[src/rtl/bcd_to_binary.sv]
// Sequential BCD-to-binary converter using reverse double dabble: one right shift per cycle,
// then every BCD digit >= 8 has 3 subtracted from it. Start/Ready/Done handshake.
module bcd_to_binary #(
    parameter int unsigned N = 32,
    parameter int unsigned D = 10
) (
    input  logic               Clock,
    input  logic               Reset,
    input  logic               Start,
    input  logic [D-1:0][3:0]  BCD,
    output logic [N-1:0]       Binary,
    output logic               Ready,
    output logic               Done,
    output logic               Error,
    output logic               Overflow
);

    localparam int unsigned SW = 4 * D;
    localparam int unsigned CW = $clog2(SW + 1);
    // Working width for the result so the overflow test also covers N >= 4*D.
    localparam int unsigned XW = (N > SW) ? N : SW;
    localparam logic [CW-1:0] LastCnt = CW'(SW - 1);

    localparam logic [0:0] StIdle  = 1'b0;
    localparam logic [0:0] StShift = 1'b1;

    logic [0:0]    state_q, state_d;
    logic [SW-1:0] digit_q, digit_d;
    logic [SW-1:0] result_q, result_d;
    logic [CW-1:0] cnt_q, cnt_d;
    logic [N-1:0]  binary_q, binary_d;
    logic          done_q, done_d;
    logic          error_q, error_d;
    logic          overflow_q, overflow_d;

    logic [SW-1:0] shifted_digit;
    logic [SW-1:0] shifted_result;
    logic [XW-1:0] result_ext;
    logic          bad_digit;

    function automatic logic has_bad_digit(input logic [D-1:0][3:0] v);
        logic bad;
        bad = 1'b0;
        for (int i = 0; i < int'(D); i++) begin
            if (v[i] > 4'd9) bad = 1'b1;
        end
        return bad;
    endfunction

    function automatic logic [SW-1:0] correct_digits(input logic [SW-1:0] v);
        logic [SW-1:0] r;
        logic [3:0]    nib;
        r = v;
        for (int i = 0; i < int'(D); i++) begin
            nib = v[4*i +: 4];
            if (nib >= 4'd8) r[4*i +: 4] = nib - 4'd3;
        end
        return r;
    endfunction

    assign bad_digit      = has_bad_digit(BCD);
    assign shifted_digit  = {1'b0, digit_q[SW-1:1]};
    assign shifted_result = {digit_q[0], result_q[SW-1:1]};
    assign result_ext     = XW'(shifted_result);

    always_comb begin
        state_d    = state_q;
        digit_d    = digit_q;
        result_d   = result_q;
        cnt_d      = cnt_q;
        binary_d   = binary_q;
        done_d     = 1'b0;
        error_d    = error_q;
        overflow_d = overflow_q;

        case (state_q)
            StIdle: begin
                if (Start) begin
                    if (bad_digit) begin
                        binary_d   = '0;
                        error_d    = 1'b1;
                        overflow_d = 1'b0;
                        done_d     = 1'b1;
                    end else begin
                        digit_d  = BCD;
                        result_d = '0;
                        cnt_d    = '0;
                        state_d  = StShift;
                    end
                end
            end
            StShift: begin
                digit_d  = correct_digits(shifted_digit);
                result_d = shifted_result;
                cnt_d    = cnt_q + 1'b1;
                if (cnt_q == LastCnt) begin
                    binary_d   = result_ext[N-1:0];
                    overflow_d = |(result_ext >> N);
                    error_d    = 1'b0;
                    done_d     = 1'b1;
                    state_d    = StIdle;
                end
            end
            default: state_d = StIdle;
        endcase
    end

    always_ff @(posedge Clock) begin
        if (Reset) begin
            state_q    <= StIdle;
            digit_q    <= '0;
            result_q   <= '0;
            cnt_q      <= '0;
            binary_q   <= '0;
            done_q     <= 1'b0;
            error_q    <= 1'b0;
            overflow_q <= 1'b0;
        end else begin
            state_q    <= state_d;
            digit_q    <= digit_d;
            result_q   <= result_d;
            cnt_q      <= cnt_d;
            binary_q   <= binary_d;
            done_q     <= done_d;
            error_q    <= error_d;
            overflow_q <= overflow_d;
        end
    end

    assign Ready    = (state_q == StIdle);
    assign Binary   = binary_q;
    assign Done     = done_q;
    assign Error    = error_q;
    assign Overflow = overflow_q;

endmodule

[config.mk]
export PLATFORM = asap7
export DESIGN_NAME = bcd_to_binary
export DESIGN_NICKNAME = d
export VERILOG_FILES = /design/src/rtl/bcd_to_binary.sv
export SDC_FILE = /design/constraint.sdc
export NUM_CORES = 1
export LEC_CHECK = 0
export ABC_CLOCK_PERIOD_IN_PS = 970
export BUFFER_PORTS_ARGS = -buffer_cell BUFx2_ASAP7_75t_R
export CAP_MARGIN = 20
export CORE_MARGIN = 0.5
export CORE_UTILIZATION = 65
export CORNER = WC
export CTS_CLUSTER_SIZE = 25
export DETAILED_ROUTE_END_ITERATION = 7
export PLACE_DENSITY = 0.92
export SETUP_SLACK_MARGIN = 30.0
export SLEW_MARGIN = 20
export SYNTH_ARGS = -nofsm -noshare
export SYNTH_HDL_FRONTEND = slang
export SYNTH_SLANG_ARGS = --single-unit
export TNS_END_PERCENT = 100
[constraint.sdc]
# times in ps, capacitances in fF
create_clock -name Clock -period 970 [get_ports Clock]
set_input_delay 97 -clock Clock [delete_from_list [all_inputs] [get_ports Clock]]
set_output_delay 97 -clock Clock [all_outputs]
set_load 0.5 [all_outputs]
[asap7_excerpts/config.mk]
# Some lines of asap7/config.mk
# The design's config.mk overrides what is set with ?=.
export DONT_USE_CELLS          = *x1p*_ASAP7* *xp*_ASAP7*
export DONT_USE_CELLS          += SDF* ICG*
export IO_PLACER_H             ?= M4
export IO_PLACER_V             ?= M5
export MIN_ROUTING_LAYER       ?= M2
export MIN_CLK_ROUTING_LAYER   ?= M4
export MAX_ROUTING_LAYER       ?= M7
[asap7_excerpts/tech.lef]
# Some lines of asap7/lef/asap7_tech_1x_201209.lef
LAYER M2
  TYPE ROUTING ;
  DIRECTION HORIZONTAL ;
  WIDTH 0.018 ;
  PITCH 0.045 0.036 ;
END M2
LAYER M3
  TYPE ROUTING ;
  DIRECTION VERTICAL ;
  PITCH 0.036 ;
  WIDTH 0.018 ;
END M3
LAYER M4
  TYPE ROUTING ;
  DIRECTION HORIZONTAL ;
  PITCH 0.048 ;
  WIDTH 0.024 ;
END M4
LAYER M5
  TYPE ROUTING ;
  DIRECTION VERTICAL ;
  PITCH 0.048 ;
  WIDTH 0.024 ;
END M5
LAYER M6
  TYPE ROUTING ;
  DIRECTION HORIZONTAL ;
  PITCH 0.064 ;
  WIDTH 0.032 ;
END M6
LAYER M7
  TYPE ROUTING ;
  DIRECTION VERTICAL ;
  PITCH 0.064 ;
  WIDTH 0.032 ;
  TYPE ROUTING ;
  DIRECTION VERTICAL ;
END M7
# Some lines of asap7/lef/asap7sc7p5t_28_R_1x_220121a.lef
SITE asap7sc7p5t
  CLASS CORE ;
  SIZE 0.054 BY 0.270 ;
END asap7sc7p5t
[asap7_excerpts/setRC.tcl]
# Some lines of asap7/setRC.tcl
# Resistance in kohm and capacitance in fF, per um of wire. Final timing uses extracted values instead.
set_layer_rc -layer M2 -resistance 4.62311E-02 -capacitance 1.84542E-01
set_layer_rc -layer M3 -resistance 3.63251E-02 -capacitance 1.53955E-01
set_layer_rc -layer M4 -resistance 2.03083E-02 -capacitance 1.89434E-01
set_layer_rc -layer M5 -resistance 1.93005E-02 -capacitance 1.71593E-01
set_layer_rc -layer M6 -resistance 1.18619E-02 -capacitance 1.76146E-01
set_layer_rc -layer M7 -resistance 1.25311E-02 -capacitance 1.47030E-01
set_wire_rc -signal -resistance 3.23151E-02 -capacitance 1.73323E-01
set_wire_rc -clock -resistance 5.13971E-02 -capacitance 1.44549E-01
[asap7_excerpts/cells.lib]
/* Excerpt of the cell library that the flow read, with its values unchanged. It holds, for a
   selection of cell families, the type with the most total area after synthesis (run 1). It also
   covers part of the worst setup path after synthesis (run 1). Some of that path's arcs have their
   delay table, in full. Further tables are examples, with their first few index points only. All
   files have the units and conditions of the first. Other cells, attributes and tables are omitted.
   */
/* asap7/lib/NLDM/asap7sc7p5t_INVBUF_RVT_SS_nldm_220122.lib.gz */
library (asap7sc7p5t_INVBUF_RVT_SS_nldm_211120) {
  delay_model : table_lookup;
  capacitive_load_unit (1,ff);
  leakage_power_unit : "1pW";
  time_unit : "1ps";
  voltage_unit : "1V";
  nom_temperature : 100;
  nom_voltage : 0.63;
  operating_conditions (PVT_0P63V_100C) {
    process : 1;
    temperature : 100;
    voltage : 0.63;
  }
  cell (BUFx2_ASAP7_75t_R) {
    area : 0.0729;
    leakage_power () {
      value : 1885.9;
    }
    pin (Y) {
      direction : output;
      function : "A";
    }
    pin (A) {
      direction : input;
      capacitance : 0.5065;
      rise_capacitance : 0.5065;
      fall_capacitance : 0.506375;
    }
  }
}
/* asap7/lib/NLDM/asap7sc7p5t_OA_RVT_SS_nldm_211120.lib.gz */
library (asap7sc7p5t_OA_RVT_SS_nldm_211120) {
  lu_table_template (delay_template_7x7_x1) {
    variable_1 : input_net_transition;
    variable_2 : total_output_net_capacitance;
  }
  cell (OA31x2_ASAP7_75t_R) {
    area : 0.2187;
    leakage_power () {
      value : 2575.97;
    }
    pin (Y) {
      direction : output;
      function : "(A1 * B1) + (A2 * B1) + (A3 * B1)";
    }
    pin (A1) {
      direction : input;
      capacitance : 0.82115;
      rise_capacitance : 0.811199;
      fall_capacitance : 0.82115;
    }
    pin (A2) {
      direction : input;
      capacitance : 0.825409;
      rise_capacitance : 0.817764;
      fall_capacitance : 0.825409;
    }
    pin (A3) {
      direction : input;
      capacitance : 1.00409;
      rise_capacitance : 1.00409;
      fall_capacitance : 1.00095;
    }
    pin (B1) {
      direction : input;
      capacitance : 0.466158;
      rise_capacitance : 0.466158;
      fall_capacitance : 0.460457;
    }
  }
  cell (OAI21x1_ASAP7_75t_R) {
    area : 0.11664;
    pin (Y) {
      direction : output;
      function : "(!A1 * !A2) + (!B)";
      timing () {
        related_pin : "A1";
        timing_sense : negative_unate;
        timing_type : combinational;
        cell_rise (delay_template_7x7_x1) {
          index_1 ("5, 10, 20, 40, 80, 160, 320");
          index_2 ("0.72, 1.44, 2.88, 5.76, 11.52, 23.04, 46.08");
          values ( \
            "15.1121, 19.7883, 28.9971, 47.2945, 83.7666, 156.639, 302.286", \
            "16.5229, 21.1769, 30.4519, 48.7132, 85.1922, 158.079, 303.734", \
            "19.5484, 24.2141, 33.5061, 51.8059, 88.3018, 161.168, 306.681", \
            "24.8917, 30.4295, 39.6214, 58.0573, 94.6198, 167.424, 312.977", \
            "31.8561, 39.0261, 51.4414, 71.398, 107.616, 180.421, 324.972", \
            "40.9658, 50.5657, 66.8712, 93.0214, 134.208, 206.731, 351.596", \
            "53.2179, 65.57, 86.8311, 121.583, 175.307, 259.489, 403.246" \
          );
        }
      }
    }
    pin (A1) {
      direction : input;
      capacitance : 1.02824;
      rise_capacitance : 1.02824;
      fall_capacitance : 1.01848;
    }
    pin (A2) {
      direction : input;
      capacitance : 0.874367;
      rise_capacitance : 0.874367;
      fall_capacitance : 0.872499;
    }
    pin (B) {
      direction : input;
      capacitance : 1.16756;
      rise_capacitance : 1.16664;
      fall_capacitance : 1.16756;
    }
  }
}
/* asap7/lib/NLDM/asap7sc7p5t_SEQ_RVT_SS_nldm_220123.lib */
library (asap7sc7p5t_SEQ_RVT_SS_nldm_220123) {
  power_lut_template (passive_power_template_7x1) {
    variable_1 : input_transition_time;
  }
  cell (DFFHQNx1_ASAP7_75t_R) {
    area : 0.2916;
    leakage_power () {
      value : 3148.24;
    }
    pin (QN) {
      direction : output;
      function : "IQN";
    }
    pin (CLK) {
      direction : input;
      capacitance : 0.446638;
      rise_capacitance : 0.446567;
      fall_capacitance : 0.446638;
      internal_power () {
        when : "(!D * !QN)";
        fall_power (passive_power_template_7x1) {
          index_1 ("5, 10");
          values ( \
            "0.451302, 0.449199" \
          );
        }
      }
    }
    pin (D) {
      direction : input;
      capacitance : 0.524726;
      rise_capacitance : 0.524726;
      fall_capacitance : 0.518657;
    }
    ff (IQN,IQNN) {
      clocked_on : "CLK";
      next_state : "!D";
    }
  }
}
/* asap7/lib/NLDM/asap7sc7p5t_SIMPLE_RVT_SS_nldm_211120.lib.gz */
library (asap7sc7p5t_SIMPLE_RVT_SS_nldm_211120) {
  lu_table_template (delay_template_7x7_x1) {
    variable_1 : input_net_transition;
    variable_2 : total_output_net_capacitance;
  }
  cell (AND4x1_ASAP7_75t_R) {
    area : 0.10206;
    pin (Y) {
      direction : output;
      function : "(A * B * C * D)";
      timing () {
        related_pin : "D";
        timing_sense : positive_unate;
        timing_type : combinational;
        cell_rise (delay_template_7x7_x1) {
          index_1 ("5, 10, 20, 40, 80, 160, 320");
          index_2 ("0.72, 1.44, 2.88, 5.76, 11.52, 23.04, 46.08");
          values ( \
            "43.3914, 49.9069, 60.9127, 80.4772, 117.769, 191.556, 338.79", \
            "44.5257, 51.027, 62.0362, 81.602, 118.901, 192.684, 339.922", \
            "46.4281, 52.9465, 63.9305, 83.499, 120.806, 194.587, 341.828", \
            "49.7909, 56.275, 67.2258, 86.797, 124.097, 197.876, 345.118", \
            "55.1889, 61.8948, 73.0476, 92.7274, 130.075, 203.869, 351.122", \
            "63.6365, 70.4757, 81.997, 101.987, 139.692, 213.554, 360.796", \
            "76.2122, 83.6439, 95.6035, 116.203, 154.206, 228.543, 376.109" \
          );
        }
      }
    }
    pin (A) {
      direction : input;
      capacitance : 0.553061;
      rise_capacitance : 0.552403;
      fall_capacitance : 0.553061;
    }
    pin (B) {
      direction : input;
      capacitance : 0.510941;
      rise_capacitance : 0.510941;
      fall_capacitance : 0.502132;
    }
    pin (C) {
      direction : input;
      capacitance : 0.507309;
      rise_capacitance : 0.507309;
      fall_capacitance : 0.496968;
    }
    pin (D) {
      direction : input;
      capacitance : 0.526481;
      rise_capacitance : 0.526481;
      fall_capacitance : 0.514802;
    }
  }
  cell (NOR2x1_ASAP7_75t_R) {
    area : 0.08748;
    leakage_power () {
      value : 1352.53;
    }
    pin (Y) {
      direction : output;
      function : "(!A * !B)";
    }
    pin (A) {
      direction : input;
      capacitance : 0.940205;
      rise_capacitance : 0.913092;
      fall_capacitance : 0.940205;
    }
    pin (B) {
      direction : input;
      capacitance : 0.955654;
      rise_capacitance : 0.955654;
      fall_capacitance : 0.953931;
    }
  }
}
=== Use of the excerpt's cells after synthesis (run 1) ===
{| class="wikitable"
|+ Cells by type
! library cell !! count !! area of all instances (um2)
|-
| DFFHQNx1 || 121 || 35.284
|-
| OA31x2 || 81 || 17.715
|-
| NOR2x1 || 70 || 6.124
|-
| BUFx2 || 75 || 5.468
|-
| AND4x1 || 29 || 2.960
|-
| OAI21x1 || 18 || 2.100
|-
| types not in the excerpt (26) || 455 || 42.924
|-
| total || 849 || 112.572
|}

=== Cell delays on the worst setup path before layout (run 1) ===
Ideal clock, no wire load.

* Path kind: input to register
* Input arrival: 97.0 ps

{| class="wikitable"
|+ Arc by arc
! library cell !! timing arc !! edge in and out !! slew at the input (ps) !! output load (fF) !! arc delay (ps) !! output arrival (ps)
|-
| OAI21x1 || A1->Y || fall->rise || 0.0 || 0.53 || 12.4 || 109.4
|-
| AND4x1 || D->Y || rise->rise || 19.4 || 2.58 || 61.5 || 170.9
|-
| BUFx2 || A->Y || rise->rise || 48.2 || 4.79 || 50.6 || 221.5
|-
| BUFx2 || A->Y || rise->rise || 40.2 || 9.66 || 64.3 || 285.8
|-
| AND4x1 || B->Y || rise->rise || 73.7 || 1.00 || 58.9 || 344.7
|-
| OA31x2 || A3->Y || rise->rise || 28.3 || 0.52 || 39.6 || 384.3
|}

* Arrival: 384.3 ps
* Required time: 941.0 ps
* Path slack: 556.7 ps

==> reports/qor.txt, run 1 <==
status - completed
ys flop type - DFFHQNx1
worst r2r dst - Binary[27]$_SDFFE_PP0P_
CTS tree - done
Syn Std Cell Area - 112.6 µm²
Yosys cell types - 32
Layout Utilization - 70.56%
Hold Buf Count CTS - 0
unrepaired setup endpoints after global routing - false
top cells by area, synth - DFFHQNx1, OA31x2, OA21x2
Reg-to-Reg Start - state_q$_SDFF_PP0_
Tmin final - 612.0 ps
Max Clk Rate - 1634 MHz
Fin Clk Skew - 7.354 ps
CP Max Fanout - 81
core area - 169.4 µm²
clock latency on the worst-skew pair - 124 ps
synth warn - 1
critical path arrival - 711 ps
R2R depth - 4
CP delay by family, top - compound AO/OA/AOI/OAI gates
Tot GR Track Use - 12.60%
Crit. Startpoint - state_q$_SDFF_PP0_
Worst-path clk slew - 21 ps
Setup Buffers After CTS - 0
VDD IR max - 0.8232 mV
Hold WS - 34.58 ps
pre-CTS setup slack - 384.5 ps
pwr dens - 2378 mW/mm²
area leader, netlist - DFFHQNx1
# rows - 48
MaxCap Viol Count - 0
Critical Path Sink - Binary[27]$_SDFFE_PP0P_
drt first-iter violations - 236
Critical Path Source Type - flip-flop
CP endpoint kind - flip-flop
io pins - 79
Lkg Pwr - 1589 nW
Post-Synthesis Cells - 849
CP Class - reg2reg
most frequent cell after synthesis - DFFHQNx1
layout overhead on the synthesized area - 6.153%
Syn Nets - 892
number of synthesized register bits - 121
post-synthesis sequential area ratio - 31.34%
syn_area_per_cell - 0.1326 µm²
TNS Setup - 0 ps
Required @ worst endpoint - 1069 ps
die height - 14.16 µm
Max Root-Sink Buffers - 2
Async SR Flop Fraction - 0%
DIE AREA - 200.5 µm²
ratio of cells with drive above 1 in the final layout - 45.13%
worst rel slew slack - 16.56%
Design Area, Final - 119.5 µm²
fillcell total - 718
Die Wd - 14.16 µm
Clock Sink Count - 121
Worst-Margin Slew - 267.0 ps
IO Port Bufs - 78
vias in the first global route - 6,734
root cell of the clock tree - BUFx4
Final Hold Fails - 0
Detail Route Antenna Nets - 0
drt wl/cell - 2.133 µm
max incr delay on CP - 174 ps
DR pass1 iterations - 4
top-area cell type share of the netlist area - 31.34%
Final setup viols - 0
Post-Layout Cell Count - 949
fin crit share - 63.09%
# DRC - 0
diode count - 0
largest net degree at the start of global routing - 82
final setup margin - 358.0 ps
pins over their slew limit - 0
r2r setup slk - 358 ps
# resized after CTS - 0
worst hold-check path type - in2reg
# H-tree levels - 4
Detailed Place HPWL - 1.216 mm
grt ovf - 0
Routed WL - 2.024 mm
total power - 284.1 µW
Placed Area - 112.7 µm²
first-pass GRT wire length - 3.227 mm
CP cell instances - BUFx5, NAND2x1, AO31x2, AO32x1
Initial Util - 66.47%
vias per inst - 7.915
Critical Path Slowest Stage Cell - DFFHQNx3
Post-synth top cells - DFFHQNx1, INVx1, OA31x2
DR vias - 7,511
RD Place Congestion - 0.5460
CP bufs+invs - 1
Placed Cells - 917
Worst path depth - 4
total CTS buffers - 17
fin nets - 887
## cell families after synthesis
group                     Yosys count  share of synthesized area (%)
xor gates and xnor gates           21                          2.992
and+or+nand+nor                   234                          19.17
buffers and inverters             219                          12.38
DFF                               121                          31.34
AOI/OAI and AO/OA                 254                          34.11
## final cells by class
cell class	count	area, µm²	area share [%]
well taps	96	2.799	2.343
repair buffers	94	7.859	6.576
flip-flops and latches	121	35.31	29.55
clock inverters	3	0.2187	0.1830
multi-input cells	509	63.35	53.01
clock buffers	25	5.482	4.588
inverters	101	4.476	3.746
## cell usage in the layout (no fill, tap or decap), drive strengths merged
master	instances
AO221	4
AO211	5
AOI211	1
INV	104
AOI21	4
OA31	81
XNOR2	9
AO21	13
AO32	32
AO31	11
NOR3	1
OR4	25
OA21	79
OR3	17
DFFHQN	121
OA211	6
AND2	41
OR2	14
OAI21	18
XOR2	12
AND3	14
NAND2	18
BUF	119
NOR2	71
AND5	4
AND4	29
## power by group
part           internal, mW  switching, mW
logic               0.00840         0.0147
registers             0.117       0.000741
clock network        0.0943         0.0470
## how the worst min path moves through the flow
stage,start,endpoint,slack [ps],cells after the start
after CTS,BCD[20],digit_q[20]$_SDFFE_PP0P_,32,3
after detailed placement,Overflow$_SDFFE_PP0P_,Overflow$_SDFFE_PP0P_,98,2
final,BCD[28],digit_q[28]$_SDFFE_PP0P_,35,3
after floorplan,Overflow$_SDFFE_PP0P_,Overflow$_SDFFE_PP0P_,94,2
after global routing,BCD[20],digit_q[20]$_SDFFE_PP0P_,26,3
after global placement,Overflow$_SDFFE_PP0P_,Overflow$_SDFFE_PP0P_,97,2
## state kept, by name, summed over array words and instances, names as in the netlist
signal,count
Binary,32
cnt_q,6
Overflow,1
Done,1
Error,1
result_q,39
state_q,1
digit_q,40
## routing by layer
| layer | up-vias | track usage (%) | wire (µm) |
|---|---|---|---|
| M2 | 4100 | 29.70 | 769 |
| M5 | 0 | 3.022 | 42 |
| M4 | 56 | 3.026 | 179 |
| M3 | 448 | 25.57 | 1033 |
| M1 | 2907 | - | - |
| M7 | - | 0 | 0 |
| M6 | 0 | 0 | 0 |
## worst reg2reg max path, stage by stage (launching register included)
cell      delay [ps]
DFFHQNx3         174
BUFx5            122
NAND2x1          104
AO31x2           114
AO32x1            75
Power figures use the tool's default switching activity.
==> inputs of run 2 (changes only) <==
--- a/config.mk
+++ b/config.mk
@@ -5,15 +5,15 @@
 export SDC_FILE = /design/constraint.sdc
 export NUM_CORES = 1
 export LEC_CHECK = 0
-export ABC_CLOCK_PERIOD_IN_PS = 970
+export ABC_CLOCK_PERIOD_IN_PS = 590
 export BUFFER_PORTS_ARGS = -buffer_cell BUFx2_ASAP7_75t_R
 export CAP_MARGIN = 20
 export CORE_MARGIN = 0.5
-export CORE_UTILIZATION = 65
+export CORE_UTILIZATION = 60
 export CORNER = WC
 export CTS_CLUSTER_SIZE = 25
 export DETAILED_ROUTE_END_ITERATION = 7
-export PLACE_DENSITY = 0.92
+export PLACE_DENSITY = 0.86
 export SETUP_SLACK_MARGIN = 30.0
 export SLEW_MARGIN = 20
 export SYNTH_ARGS = -nofsm -noshare
==> constraint.sdc (replaced) <==
# times in ps, capacitances in fF
create_clock -name Clock -period 590 [get_ports Clock]
set_input_delay 59 -clock Clock [delete_from_list [all_inputs] [get_ports Clock]]
set_output_delay 59 -clock Clock [all_outputs]
set_load 0.5 [all_outputs]
==> reports/qor.txt, run 2 (synthesis results as in run 1) <==
status - completed
Initial Util - 61.28% (-5.2 points)
pwr dens - 3991 mW/mm² (+68%)
Worst-path clk slew - 22 ps (about the same)
Int Pwr - 373.4 µW (+70%)
die height - 14.70 µm (+3.8%)
io pins - 79 (unchanged)
# resized after CTS - 0 (unchanged)
pins over their slew limit - 0 (unchanged)
Sequential Power Share - 40.2% (-1.5 points)
Lkg Pwr - 1617 nW (+1.7%)
Biggest register - digit_q
Detail Route Antenna Nets - 0 (unchanged)
DR vias - 7,529 (+0.24%)
unrepaired setup endpoints after global routing - false
VDD IR max - 2.049 mV (+150%)
# DRC - 0 (unchanged)
# H-tree levels - 4 (unchanged)
GRT M3 Usage - 22.30% (-3.3 points)
Placed Area - 113.4 µm² (+0.62%)
IO Port Bufs - 78 (unchanged)
Hold WS - 4.110 ps (-30.47 ps)
grt ovf - 0 (unchanged)
vias in the first global route - 6,778 (+0.65%)
CP Class - reg2reg
most frequent cells in the layout - DFFHQNx1, BUFx2, INVx1, OA31x2, OA21x2
diode count - 0 (unchanged)
worst rel slew slack - 34.14% (+18 points)
Detailed Place HPWL - 1.223 mm (+0.59%)
commonest non-fill, non-tap cell in the layout - DFFHQNx1
# rows - 50 (+4.2%)
max reg flops - 40 (unchanged)
Setup Buffers After CTS - 0 (unchanged)
Clock Sink Count - 121 (unchanged)
Comb pwr share - 8.1% (-0.4 points)
Critical Path Source Type - flip-flop
ratio of cells with drive above 1 in the final layout - 46.21% (+1.1 points)
Die Wd - 14.70 µm (+3.8%)
clock share of power - 51.7% (+1.9 points)
Worst-Margin Slew - 210.7 ps (-56.27 ps)
Switch Pwr - 107.9 µW (+73%)
first-pass GRT wire length - 3.193 mm (-1.1%)
root cell of the clock tree - BUFx4
Routed WL - 1.992 mm (-1.6%)
Design Area, Final - 121.0 µm² (+1.3%)
CP endpoint kind - flip-flop
MaxCap Viol Count - 0 (unchanged)
DIE AREA - 216.0 µm² (+7.7%)
drt first-iter violations - 173 (-27%)
M4 Use GR - 2.999% (-0.027 points)
largest net degree at the start of global routing - 87 (+6.1%)
Tmin final - 468.2 ps (-143.7 ps)
Final setup viols - 0 (unchanged)
Hold Buf Count CTS - 8 (+8)
critical path arrival - 567 ps (-144 ps)
Fin Clk Skew - 7.567 ps (+0.2123 ps)
CP Max Fanout - 35 (-57%)
fin crit share - 79.36% (+16 points)
total CTS buffers - 17 (unchanged)
drt wl/cell - 2.054 µm (-3.7%)
CTS tree - done
layout overhead on the synthesized area - 7.499%
Final Hold Fails - 0 (unchanged)
Max Clk Rate - 2136 MHz (+31%)
M2 Use GR - 27.76% (-1.9 points)
Required @ worst endpoint - 689 ps (-380 ps)
Max Root-Sink Buffers - 2 (unchanged)
worst hold-check path type - in2reg
Switching Share - 22.35% (+0.38 points)
core area - 183.7 µm² (+8.5%)
Tot GR Track Use - 11.31% (-1.3 points)
clock latency on the worst-skew pair - 123 ps (about the same)
busiest layer in global routing - M2
RD Place Congestion - 0.5377 (-1.5%)
fin nets - 900 (+1.5%)
vias per inst - 7.762 (-1.9%)
TNS Setup - 0 ps (unchanged)
DR pass1 iterations - 4 (unchanged)
## run 2: cell types whose count changed in the layout (fill, tap and decap cells not counted)
cell / change
BUFx10: -1
BUFx12: -1
BUFx12f: -1
BUFx2: +14
BUFx24: +1
BUFx6f: +3
INVx5: +2
## run 2: worst max-delay path, cell delays in order, from the launching register on
cell,delay (ps)
DFFHQNx3,122
BUFx2,89
NAND2x1,45
AO31x2,106
AO32x1,63
## run 2: per-layer routing
metal	vias to the layer above	wire [µm]
M3	459	983
M7	-	0
M4	44	202
M5	0	28
M1	2937	-
M6	0	0
M2	4089	777
## run 2: worst paths after layout
check | cells after the start | from | to | slack (ps)
hold reg to reg | 2 | result_q[1]$_SDFFE_PP0P_ | Binary[0]$_SDFFE_PP0P_ | 92
setup / recovery | 4 | state_q$_SDFF_PP0_ | Binary[28]$_SDFFE_PP0P_ | 122
hold / removal | 3 | BCD[35] | digit_q[35]$_SDFFE_PP0P_ | 4
setup reg to reg | 4 | state_q$_SDFF_PP0_ | Binary[28]$_SDFFE_PP0P_ | 122
## run 2: power by group through the flow
stage               clock network, mW  logic, mW  registers (mW)
global route                    0.257     0.0407           0.194
floorplan                           0     0.0318           0.200
global placement                    0     0.0378           0.201
detailed placement                  0     0.0378           0.201
finish                          0.249     0.0392           0.194
CTS                             0.250     0.0386           0.194
## run 2: layout make-up
type | count | area, µm²
Timing Repair Buffer | 107 | 8.675
Clock buffer | 27 | 5.861
Inverter | 101 | 4.476
Clock inverter | 5 | 0.4228
Tap cell | 100 | 2.916
Multi-Input combinational cell | 509 | 63.35
Fill cell | 884 | 62.69
Sequential cell | 121 | 35.31
## run 2: metrics by stage
stage	instances	power [mW]	utilization (%)	setup slack [ps]
after floorplan	849	0.2322	-	177.2
after global placement	926	0.2384	61.71	135.1
after detailed placement	926	0.2385	61.71	131.3
after CTS	966	0.4824	65.44	129.8
after global routing	970	0.4915	65.87	102.9
final	970	0.4830	65.87	121.8
==> inputs of run 3 (changes only) <==
--- a/config.mk
+++ b/config.mk
@@ -5,7 +5,7 @@
 export SDC_FILE = /design/constraint.sdc
 export NUM_CORES = 1
 export LEC_CHECK = 0
-export ABC_CLOCK_PERIOD_IN_PS = 590
+export ABC_CLOCK_PERIOD_IN_PS = 440
 export BUFFER_PORTS_ARGS = -buffer_cell BUFx2_ASAP7_75t_R
 export CAP_MARGIN = 20
 export CORE_MARGIN = 0.5
==> constraint.sdc (replaced) <==
# times in ps, capacitances in fF
create_clock -name Clock -period 440 [get_ports Clock]
set_input_delay 44 -clock Clock [delete_from_list [all_inputs] [get_ports Clock]]
set_output_delay 44 -clock Clock [all_outputs]
set_load 0.5 [all_outputs]
==> reports/qor.txt, run 3 (synthesis results as in run 1) <==
largest net degree at the start of global routing - 43 (-51%)
worst hold-check path type - in2reg
IO Port Bufs - 78 (unchanged)
Tot GR Track Use - 11.91% (+0.59 points)
# H-tree levels - 4 (unchanged)
Initial Util - 61.28% (unchanged)
Final setup viols - 0 (unchanged)
Required @ worst endpoint - 549 ps (-140 ps)
root cell of the clock tree - BUFx4
MaxCap Viol Count - 0 (unchanged)
status - completed
combined area of the multi-input logic cells - 63.82 µm² (+0.74%)
r2r setup slk - 27 ps (-95 ps)
CTS tree - done
FF+latch area - 35.31 µm² (unchanged)
total CTS buffers - 17 (unchanged)
M4 Use GR - 3.055% (+0.056 points)
Layout Utilization - 67.76% (+1.9 points)
Int Pwr - 476.3 µW (+28%)
TNS Setup - 0 ps (unchanged)
worst rel slew slack - 43.73% (+9.6 points)
Tmin final - 413.4 ps (-54.86 ps)
commonest non-fill, non-tap cell in the layout - DFFHQNx1
Reg-to-Reg Start - state_q$_SDFF_PP0_
layout overhead on the synthesized area - 10.58%
clock latency on the worst-skew pair - 126 ps (+3 ps)
M2 Use GR - 28.93% (+1.2 points)
Biggest register - digit_q
pins over their slew limit - 0 (unchanged)
Switching Share - 23.38% (+1.0 points)
die height - 14.70 µm (unchanged)
min-delay src - BCD[32]
critical path arrival - 522 ps (-45 ps)
Detailed Place HPWL - 1.297 mm (+6.1%)
grt ovf - 0 (unchanged)
VDD IR max - 1.950 mV (-4.8%)
Switch Pwr - 145.9 µW (+35%)
Worst-Margin Slew - 180.1 ps (-30.69 ps)
clock share of power - 49.0% (-2.7 points)
fillcell total - 813 (-8.0%)
unrepaired setup endpoints after global routing - true
max reg flops - 40 (unchanged)
# rows - 50 (unchanged)
CP Class - reg2reg
ratio of cells with drive above 1 in the final layout - 48.63% (+2.4 points)
RD Place Congestion - 0.5322 (-1.0%)
CP endpoint kind - flip-flop
most frequent cells in the layout - DFFHQNx1, BUFx2, INVx1, OA31x2, OA21x2
Max Clk Rate - 2419 MHz (+13%)
Worst-path clk slew - 22 ps (about the same)
CP Max Fanout - 29 (-17%)
pwr dens - 5012 mW/mm² (+26%)
fin nets - 941 (+4.6%)
drt wl/cell - 2.120 µm (+3.2%)
drt first-iter violations - 182 (+5.2%)
io pins - 79 (unchanged)
Cells on Worst Hold Path - 4 (+1)
Detail Route Antenna Nets - 0 (unchanged)
DR pass1 iterations - 4 (unchanged)
core area - 183.7 µm² (unchanged)
DR vias - 7,771 (+3.2%)
Post-Layout Cell Count - 1,011 (+4.2%)
Sequential Power Share - 41.7% (+1.5 points)
R2R depth - 7 (+3)
DIE AREA - 216.0 µm² (unchanged)
first-pass GRT wire length - 3.303 mm (+3.4%)
worst r2r dst - Done$_SDFF_PP0_
Die Wd - 14.70 µm (unchanged)
Fin Clk Skew - 9.563 ps (+1.996 ps)
Lkg Pwr - 1692 nW (+4.7%)
Routed WL - 2.143 mm (+7.6%)
Placed Cells - 943 (+1.8%)
Hold EP - digit_q[32]$_SDFFE_PP0P_
Final Hold Fails - 0 (unchanged)
GRT M3 Usage - 23.57% (+1.3 points)
Max Root-Sink Buffers - 2 (unchanged)
vias per inst - 7.686 (-0.97%)
busiest layer in global routing - M2
# DRC - 0 (unchanged)
fin crit share - 93.95% (+15 points)
Comb pwr share - 9.2% (+1.1 points)
vias in the first global route - 6,966 (+2.8%)
diode count - 0 (unchanged)
Critical Path Source Type - flip-flop
Clock Sink Count - 121 (unchanged)
-- run 3: cell count changes in the layout (fill, tap and decap cells not counted), sizes merged --
cell	delta
AND2	+1
INV	+2
NOR2	+2
BUF	+36
-- run 3: through the flow --
stage | hold slack, ps | power [mW] | instance area (µm²) | setup slack [ps]
5_1_grt | 0.7490 | 0.6351 | 124.5 | 20.43
4_1_cts | 1.070 | 0.6223 | 123.0 | 25.90
3_5_place_dp | 96.17 | 0.3222 | 115.2 | 21.68
2_1_floorplan | 82.88 | 0.3108 | 112.6 | 36.08
3_3_place_gp | 94.99 | 0.3218 | 115.2 | 26.16
6_report | 6.202 | 0.6239 | 124.5 | 26.62
-- run 3: power by group through the flow --
| stage | combinational, mW | clock, mW | sequential (mW) |
|---|---|---|---|
| CTS | 0.0560 | 0.306 | 0.260 |
| global placement | 0.0530 | 0 | 0.269 |
| finish | 0.0576 | 0.306 | 0.260 |
| detailed placement | 0.0533 | 0 | 0.269 |
| floorplan | 0.0422 | 0 | 0.269 |
| global route | 0.0599 | 0.315 | 0.260 |
-- run 3: worst max path at each step --
stage	start	end	slack, ps	depth (start not counted)
after floorplan	cnt_q[1]$_SDFFE_PP0P_	Binary[1]$_SDFFE_PP0P_	36	6
after global placement	state_q$_SDFF_PP0_	Binary[7]$_SDFFE_PP0P_	26	4
after detailed placement	state_q$_SDFF_PP0_	Binary[8]$_SDFFE_PP0P_	22	4
after CTS	state_q$_SDFF_PP0_	Ready	26	3
after global routing	state_q$_SDFF_PP0_	Done$_SDFF_PP0_	20	7
final	state_q$_SDFF_PP0_	Done$_SDFF_PP0_	27	7
-- run 3: per-layer routing --
| metal | routed length [µm] | vias up |
|---|---|---|
| M1 | - | 3022 |
| M7 | 0 | - |
| M5 | 32 | 2 |
| M2 | 807 | 4201 |
| M3 | 1078 | 496 |
| M4 | 224 | 50 |
| M6 | 0 | 0 |
-- run 3: cell type report --
| class | count | area share [%] |
|---|---|---|
| multi-input combinational | 512 | 51.26 |
| sequential | 121 | 28.37 |
| timing repair buffer | 145 | 9.862 |
| clock buffer | 25 | 4.111 |
| inverter | 101 | 3.596 |
| tap | 100 | 2.342 |
| clock inverter | 7 | 0.4568 |
-- run 3: worst max-delay path: stages (launching register included) --
cell      delay, ps
DFFHQNx3        119
BUFx12f          41
BUFx2            38
NAND2x1          23
AO31x2           52
BUFx6f           46
BUFx2            46
AOI21x1          19
-- run 3: timing repair --
item,CTS,global route
endpoints found under the setup margin,35,3
resized for setup,7,6
gates cloned,2,4
setup buffers,0,5
hold buffers,21,4
endpoints found under the hold margin,21,7
pin swaps,0,0
